==> src/rtl/bcd2count_pkg.sv <==
// Shared definitions for the BCD time-of-day to millisecond converter.
// State encoding, Horner step sequence and digit limits.
package bcd2count_pkg;

   typedef enum logic [1:0] {
      S_IDLE = 2'd0,
      S_CALC = 2'd1,
      S_DONE = 2'd2
   } state_t;

   localparam int unsigned N_STEPS   = 7;
   localparam logic [2:0]  LAST_STEP = 3'(N_STEPS - 1);

   localparam logic [3:0] DIG_MAX  = 4'd9;
   localparam logic [3:0] TENS_MAX = 4'd5;

   localparam logic [3:0] RADIX_6  = 4'd6;
   localparam logic [3:0] RADIX_10 = 4'd10;

   // Bit n set means step n multiplies by 10, otherwise by 6.
   localparam logic [7:0] RADIX10_SEQ = 8'b0111_1010;

   function automatic logic [3:0] radix_of(input logic [2:0] step);
      return RADIX10_SEQ[step] ? RADIX_10 : RADIX_6;
   endfunction

   function automatic logic digit_ok(input logic [3:0] d,
                                     input logic       tens);
      return d <= (tens ? TENS_MAX : DIG_MAX);
   endfunction

endpackage

==> src/rtl/bcd2count_radix_mac.sv <==
// One Horner step: acc*radix + digit for radix 6 or 10.
// Shift-and-add only, so no general multiplier is inferred.
module radix_mac
   import bcd2count_pkg::*;
#(
   parameter int BITS = 26
) (
   input  logic [BITS-1:0] i_acc,
   input  logic [3:0]      i_radix,
   input  logic [3:0]      i_digit,
   output logic [BITS-1:0] o_result
);

   logic [BITS-1:0] w_x2;
   logic [BITS-1:0] w_hi;
   logic [BITS-1:0] w_dig;

   assign w_x2  = i_acc << 1;
   assign w_hi  = (i_radix == RADIX_10) ? (i_acc << 3) : (i_acc << 2);
   assign w_dig = {{(BITS-4){1'b0}}, i_digit};

   assign o_result = w_hi + w_x2 + w_dig;

endmodule

==> src/rtl/bcd2count.sv <==
// BCD h:mm:ss.mmm to millisecond count, one Horner step per cycle.
// Illegal digits finish immediately with err set and count untouched.
module bcd2count
   import bcd2count_pkg::*;
#(
   parameter int BITS = 26
) (
   input  logic            NEclk,
   input  logic            Nreset,
   input  logic            start,
   input  logic [3:0]      bcd_h,
   input  logic [3:0]      bcd_min_1,
   input  logic [3:0]      bcd_min_0,
   input  logic [3:0]      bcd_s_1,
   input  logic [3:0]      bcd_s_0,
   input  logic [3:0]      bcd_ms_2,
   input  logic [3:0]      bcd_ms_1,
   input  logic [3:0]      bcd_ms_0,
   output logic [BITS-1:0] count,
   output logic            busy,
   output logic            done,
   output logic            err
);

   state_t          r_state, w_state_nx;
   logic [2:0]      r_step, w_step_nx;
   logic [BITS-1:0] r_acc, w_acc_nx;
   logic [BITS-1:0] r_count, w_count_nx;
   logic            r_busy, w_busy_nx;
   logic            r_done, w_done_nx;
   logic            r_err, w_err_nx;
   logic [3:0]      r_min_1, r_min_0, r_s_1, r_s_0;
   logic [3:0]      r_ms_2, r_ms_1, r_ms_0;

   logic            w_accept;
   logic            w_legal;
   logic            w_load;
   logic [3:0]      w_digit;
   logic [BITS-1:0] w_mac;

   assign w_legal = digit_ok(bcd_h, 1'b0)
                 && digit_ok(bcd_min_1, 1'b1)
                 && digit_ok(bcd_min_0, 1'b0)
                 && digit_ok(bcd_s_1, 1'b1)
                 && digit_ok(bcd_s_0, 1'b0)
                 && digit_ok(bcd_ms_2, 1'b0)
                 && digit_ok(bcd_ms_1, 1'b0)
                 && digit_ok(bcd_ms_0, 1'b0);

   assign w_accept = start && (r_state != S_CALC);

   always_comb begin
      w_digit = 4'd0;
      case (r_step)
         3'd0:    w_digit = r_min_1;
         3'd1:    w_digit = r_min_0;
         3'd2:    w_digit = r_s_1;
         3'd3:    w_digit = r_s_0;
         3'd4:    w_digit = r_ms_2;
         3'd5:    w_digit = r_ms_1;
         3'd6:    w_digit = r_ms_0;
         default: w_digit = 4'd0;
      endcase
   end

   radix_mac #(.BITS(BITS)) u_mac (
      .i_acc    (r_acc),
      .i_radix  (radix_of(r_step)),
      .i_digit  (w_digit),
      .o_result (w_mac)
   );

   always_comb begin
      w_state_nx = r_state;
      w_step_nx  = r_step;
      w_acc_nx   = r_acc;
      w_count_nx = r_count;
      w_busy_nx  = r_busy;
      w_done_nx  = 1'b0;
      w_err_nx   = r_err;
      w_load     = 1'b0;
      unique case (r_state)
         S_IDLE, S_DONE: begin
            w_state_nx = S_IDLE;
            if (w_accept) begin
               w_load = 1'b1;
               if (w_legal) begin
                  w_state_nx = S_CALC;
                  w_acc_nx   = {{(BITS-4){1'b0}}, bcd_h};
                  w_step_nx  = 3'd0;
                  w_busy_nx  = 1'b1;
                  w_err_nx   = 1'b0;
               end else begin
                  w_state_nx = S_DONE;
                  w_done_nx  = 1'b1;
                  w_busy_nx  = 1'b0;
                  w_err_nx   = 1'b1;
               end
            end
         end
         S_CALC: begin
            w_acc_nx = w_mac;
            if (r_step == LAST_STEP) begin
               w_state_nx = S_DONE;
               w_count_nx = w_mac;
               w_done_nx  = 1'b1;
               w_busy_nx  = 1'b0;
               w_step_nx  = 3'd0;
            end else begin
               w_step_nx = r_step + 3'd1;
            end
         end
         default: w_state_nx = S_IDLE;
      endcase
   end

   always_ff @(posedge NEclk or negedge Nreset) begin
      if (!Nreset) begin
         r_state <= S_IDLE;
         r_step  <= 3'd0;
         r_acc   <= '0;
         r_count <= '0;
         r_busy  <= 1'b0;
         r_done  <= 1'b0;
         r_err   <= 1'b0;
      end else begin
         r_state <= w_state_nx;
         r_step  <= w_step_nx;
         r_acc   <= w_acc_nx;
         r_count <= w_count_nx;
         r_busy  <= w_busy_nx;
         r_done  <= w_done_nx;
         r_err   <= w_err_nx;
      end
   end

   // Latched digits feed the step mux so later input changes are ignored.
   always_ff @(posedge NEclk or negedge Nreset) begin
      if (!Nreset) begin
         r_min_1 <= 4'd0;
         r_min_0 <= 4'd0;
         r_s_1   <= 4'd0;
         r_s_0   <= 4'd0;
         r_ms_2  <= 4'd0;
         r_ms_1  <= 4'd0;
         r_ms_0  <= 4'd0;
      end else if (w_load) begin
         r_min_1 <= bcd_min_1;
         r_min_0 <= bcd_min_0;
         r_s_1   <= bcd_s_1;
         r_s_0   <= bcd_s_0;
         r_ms_2  <= bcd_ms_2;
         r_ms_1  <= bcd_ms_1;
         r_ms_0  <= bcd_ms_0;
      end
   end

   assign count = r_count;
   assign busy  = r_busy;
   assign done  = r_done;
   assign err   = r_err;

endmodule

==> config.mk <==
export PLATFORM = ihp-sg13g2
export DESIGN_NAME = bcd2count
export DESIGN_NICKNAME = d
export VERILOG_FILES = /design/src/rtl/bcd2count_pkg.sv /design/src/rtl/bcd2count_radix_mac.sv /design/src/rtl/bcd2count.sv
export SDC_FILE = /design/constraint.sdc
export NUM_CORES = 1
export LEC_CHECK = 0
export BUFFER_PORTS_ARGS = -buffer_cell sg13g2_buf_2
export CAP_MARGIN = 20
export CORE_MARGIN = 18
export CORE_UTILIZATION = 50
export DETAILED_ROUTE_END_ITERATION = 7
export GPL_TIMING_DRIVEN = 0
export PLACE_DENSITY = 0.8
export SYNTH_ARGS = -nofsm -noshare
export SYNTH_HDL_FRONTEND = slang
export SYNTH_SLANG_ARGS = --single-unit
==> constraint.sdc <==
create_clock -name NEclk -period 3 [get_ports NEclk]
set_input_delay 0.15 -clock NEclk [delete_from_list [all_inputs] [get_ports NEclk]]
set_output_delay 0.15 -clock NEclk [all_outputs]
set_load 0.02 [all_outputs]
==> Implementation_results.wiki <==
{| class="wikitable"
! Metric !! Value
|-
| Total standard cell area after synthesis || 14,400 µm²
|-
| Remaining max-slew budget at the tightest pin || 0.755
|-
| Critical setup path kind || reg2reg
|-
| Number of buffers created by CTS || 17
|-
| Cell count of the worst hold path || 2
|-
| Max-slew violations || 0
|-
| Overall overflow remaining after global route || 0
|-
| Static Leakage || 0.816 µW
|-
| Number of global-route vias before repair || 8,820
|-
| Critical Path Start Type || flop
|-
| Mean instance size in the synthesized netlist || 12.9 µm²
|-
| NumNets Final || 1,362
|-
| Maximum fanout count along the critical path || 8
|-
| Proportion of layout cells with a drive suffix above 1 || 0.0945
|-
| Number of design rule violations left after detail routing || 0
|-
| First-pass detailed-route iteration total || 5
|-
| Maximum number of pins on one net before global-route repair || 17
|-
| Worst setup skew after layout || 0.0128 ns
|-
| Vias post-DR || 9,569
|-
| Initial core utilization || 0.512
|-
| Number of max-fanout violations in the final report || 1
|-
| Site Rows || 44
|-
| Most common cell after layout, fill and taps aside || buf_1
|-
| First-pass GRT wire length || 60.0 mm
|-
| Fill cell total of the finished layout || 1,489
|-
| Routability cong. || 0.536
|-
| Post-Place Worst Slack || -0.323 ns
|-
| Setup TNS || 0 ns
|-
| DRT iter0 DRCs || 926
|-
| RR Startpoint || r_step[2]$_DFFE_PN0P_
|-
| Startpoint of the lowest-slack hold path || bcd_s_0[0]
|-
| Die outline width || 206 µm
|-
| Synth warnings || 1
|-
| Antenna diode count || 0
|-
| Post-Syn Nets || 1,154
|-
| Htree depth || 4
|-
| Violations in the final reports || max-fanout violations
|-
| Total routing resource utilization after global routing || 0.124
|-
| Buffers from clock root to sink, at most || 2
|-
| Number of cell instances on the worst register-to-register path || 18
|-
| Status || finished, violations left
|-
| Antenna violations before repair || 0
|-
| Unique masters post-synth || 35
|-
| RSZ-0062 raised after global routing || false
|-
| Root buf cell || buf_8
|-
| Power consumption || 6520 µW
|-
| Peak clock frequency supported by timing || 0.353 GHz
|-
| Finish-stage setup viols || 0
|-
| Portion of the clock cycle consumed by the worst path in the final layout || 0.945
|-
| Floorplan die area || 42,300 µm²
|-
| Die Span Y || 206 µm
|-
| Via density per instance || 7.17
|-
| Number of max-cap violations || 0
|-
| Min-Delay Path Class || in2reg
|-
| Capture instance of the worst register-to-register path || count[25]$_DFFE_PN0P_
|-
| Total power divided by cell area || 388 nW/µm²
|-
| Min Tclk post-route || 2.83 ns
|-
| Sequential element share of the synthesized area || 0.296
|-
| Total wirelength of the detailed-routed design || 40.5 mm
|-
| CTS tree || built
|-
| Number of nets still failing antenna checks after routing || 0
|-
| Well tap count || 0
|-
| Number of hold violations in the final report || 0
|-
| Final critical-path setup slack || 0.166 ns
|-
| Commonest cells after routing, fill and taps aside || buf_1, o21ai_1, nand2_1, nor2_1, buf_2
|-
| Clock Sinks || 87
|-
| Post-CTS clock slew at the launch and capture registers of the worst setup and hold paths || 0.03 ns
|-
| Synth Register Bits || 87
|-
| Endpoint with the worst hold slack || r_s_0[0]$_DFFE_PN0P_
|-
| P&R area growth vs syn || 16.9%
|-
| Worst vdd rail ir drop || 0.0172 V
|-
| Endpoint required time on the critical path || 3.16 ns
|-
| Top flip-flop cell by instance count after synthesis || dfrbpq_1
|-
| Port Buffers || 63
|-
| Post-DR wirelength/cell || 30.3 µm
|-
| Actual transition at the worst max-transition pin || 0.615 ns
|-
| CP Capture Type || flop
|-
| Mapped Cells || 1,119
|-
| Arrival time at the worst endpoint || 2.99 ns
|-
| Floorplan core area || 28,100 µm²
|-
| Number of I/O pins || 64
|-
| Skew-Pair Late Insertion Delay || 0.30 ns
|-
| Flop2flop setup slack || 0.17 ns
|-
| Placed wire-length estimate || 31.7 mm
|}
[cells by family after synthesis]
kind of cell / share of synthesized area
AOI/OAI and AO/OA: 0.224
xor gates and xnor gates: 0.0615
buffers and inverters: 0.0810
DFF: 0.296
muxes: 0.0733
and+or+nand+nor: 0.264
[layer usage]
metal,wire (µm),global-route usage,vias up
Metal3,17400,0.189,748
Metal2,17400,0.296,4344
Metal1,-,-,4440
Metal5,383,0.00257,-
Metal4,5360,0.0213,37
[state kept, by name, summed over array words and instances, names as in the netlist]
signal and count:
busy 1, count 26, done 1, err 1, r_acc 25, r_min_0 4, r_min_1 4, r_ms_0 4
r_ms_1 4, r_ms_2 4, r_s_0 4, r_s_1 4, r_state 2, r_step 3
[critical path: stages, from the launching register on]
cell,delay [ns]
dfrbpq_1,0.18
buf_8,0.09
buf_2,0.10
buf_1,0.16
buf_2,0.12
buf_2,0.14
o21ai_1,0.17
nor2_2,0.12
a22oi_1,0.09
nand4_1,0.15
a221oi_1,0.19
buf_1,0.16
and4_1,0.16
a22oi_1,0.11
a21oi_2,0.12
nor2_1,0.08
a221oi_1,0.28
xnor2_1,0.14
o21ai_1,0.12
[through the flow]
stage / cell area [µm²] / utilization / instances / hold WS, ns
after CTS: 16600 / 0.591 / 1322 / 0.0157
after floorplan: 14400 / - / 1119 / 0.247
after detailed placement: 15800 / 0.562 / 1296 / 0.278
final: 16800 / 0.599 / 1334 / 0.0400
after global routing: 16800 / 0.599 / 1334 / 0.000358
after global placement: 15000 / 0.532 / 1182 / 0.270
[worst max path at each step]
stage                           from                     to  slack (ns)  depth (start not counted)
2_1_floorplan  r_step[1]$_DFFE_PN0P_  r_acc[20]$_DFFE_PN0P_        0.95                         15
3_5_place_dp   r_step[1]$_DFFE_PN0P_  r_acc[11]$_DFFE_PN0P_       -0.32                         19
5_1_grt        r_step[2]$_DFFE_PN0P_  count[25]$_DFFE_PN0P_        0.01                         18
4_1_cts        r_step[1]$_DFFE_PN0P_  count[25]$_DFFE_PN0P_       0.007                         17
3_3_place_gp   r_step[1]$_DFFE_PN0P_  r_acc[11]$_DFFE_PN0P_        0.30                         14
6_report       r_step[2]$_DFFE_PN0P_  count[25]$_DFFE_PN0P_        0.17                         18
[repair_timing]
| item | CTS | global route |
|---|---|---|
| gates cloned | 0 | 0 |
| hold buffers | 0 | 7 |
| resized for setup | 8 | 15 |
| endpoints found under the hold margin | 0 | 7 |
| pin swaps | 1 | 5 |
| setup buffers | 0 | 5 |
| endpoints found under the setup margin | 21 | 29 |
[cell usage after synthesis (25+ instances only)]
master	number	area, µm²
xnor2_1	50	726
nor3_1	36	327
nor2_1	92	668
a22oi_1	39	423
o21ai_1	168	1520
nand3_1	70	635
a221oi_1	30	435
buf_1	104	755
mux2_1	56	1020
inv_1	33	180
a21oi_1	59	535
nand2_1	107	777
dfrbpq_1	87	4260
nand2b_1	25	227
[final cells by class]
| type | instances | area, µm² | area share |
|---|---|---|---|
| plain buffers | 122 | 980 | 0.0582 |
| clock inverters | 9 | 49.0 | 0.00291 |
| flip-flops and latches | 87 | 4260 | 0.253 |
| repair buffers | 189 | 1590 | 0.0948 |
| clock buffers | 17 | 749 | 0.0445 |
| multi-input cells | 876 | 9000 | 0.535 |
| inverters | 34 | 187 | 0.0111 |
[power by group]
group	internal, µW	switching, µW
logic	1290	2210
clock network	807	383
registers	1770	57.5
total	3870	2650
(Power assumes the default switching activity.)
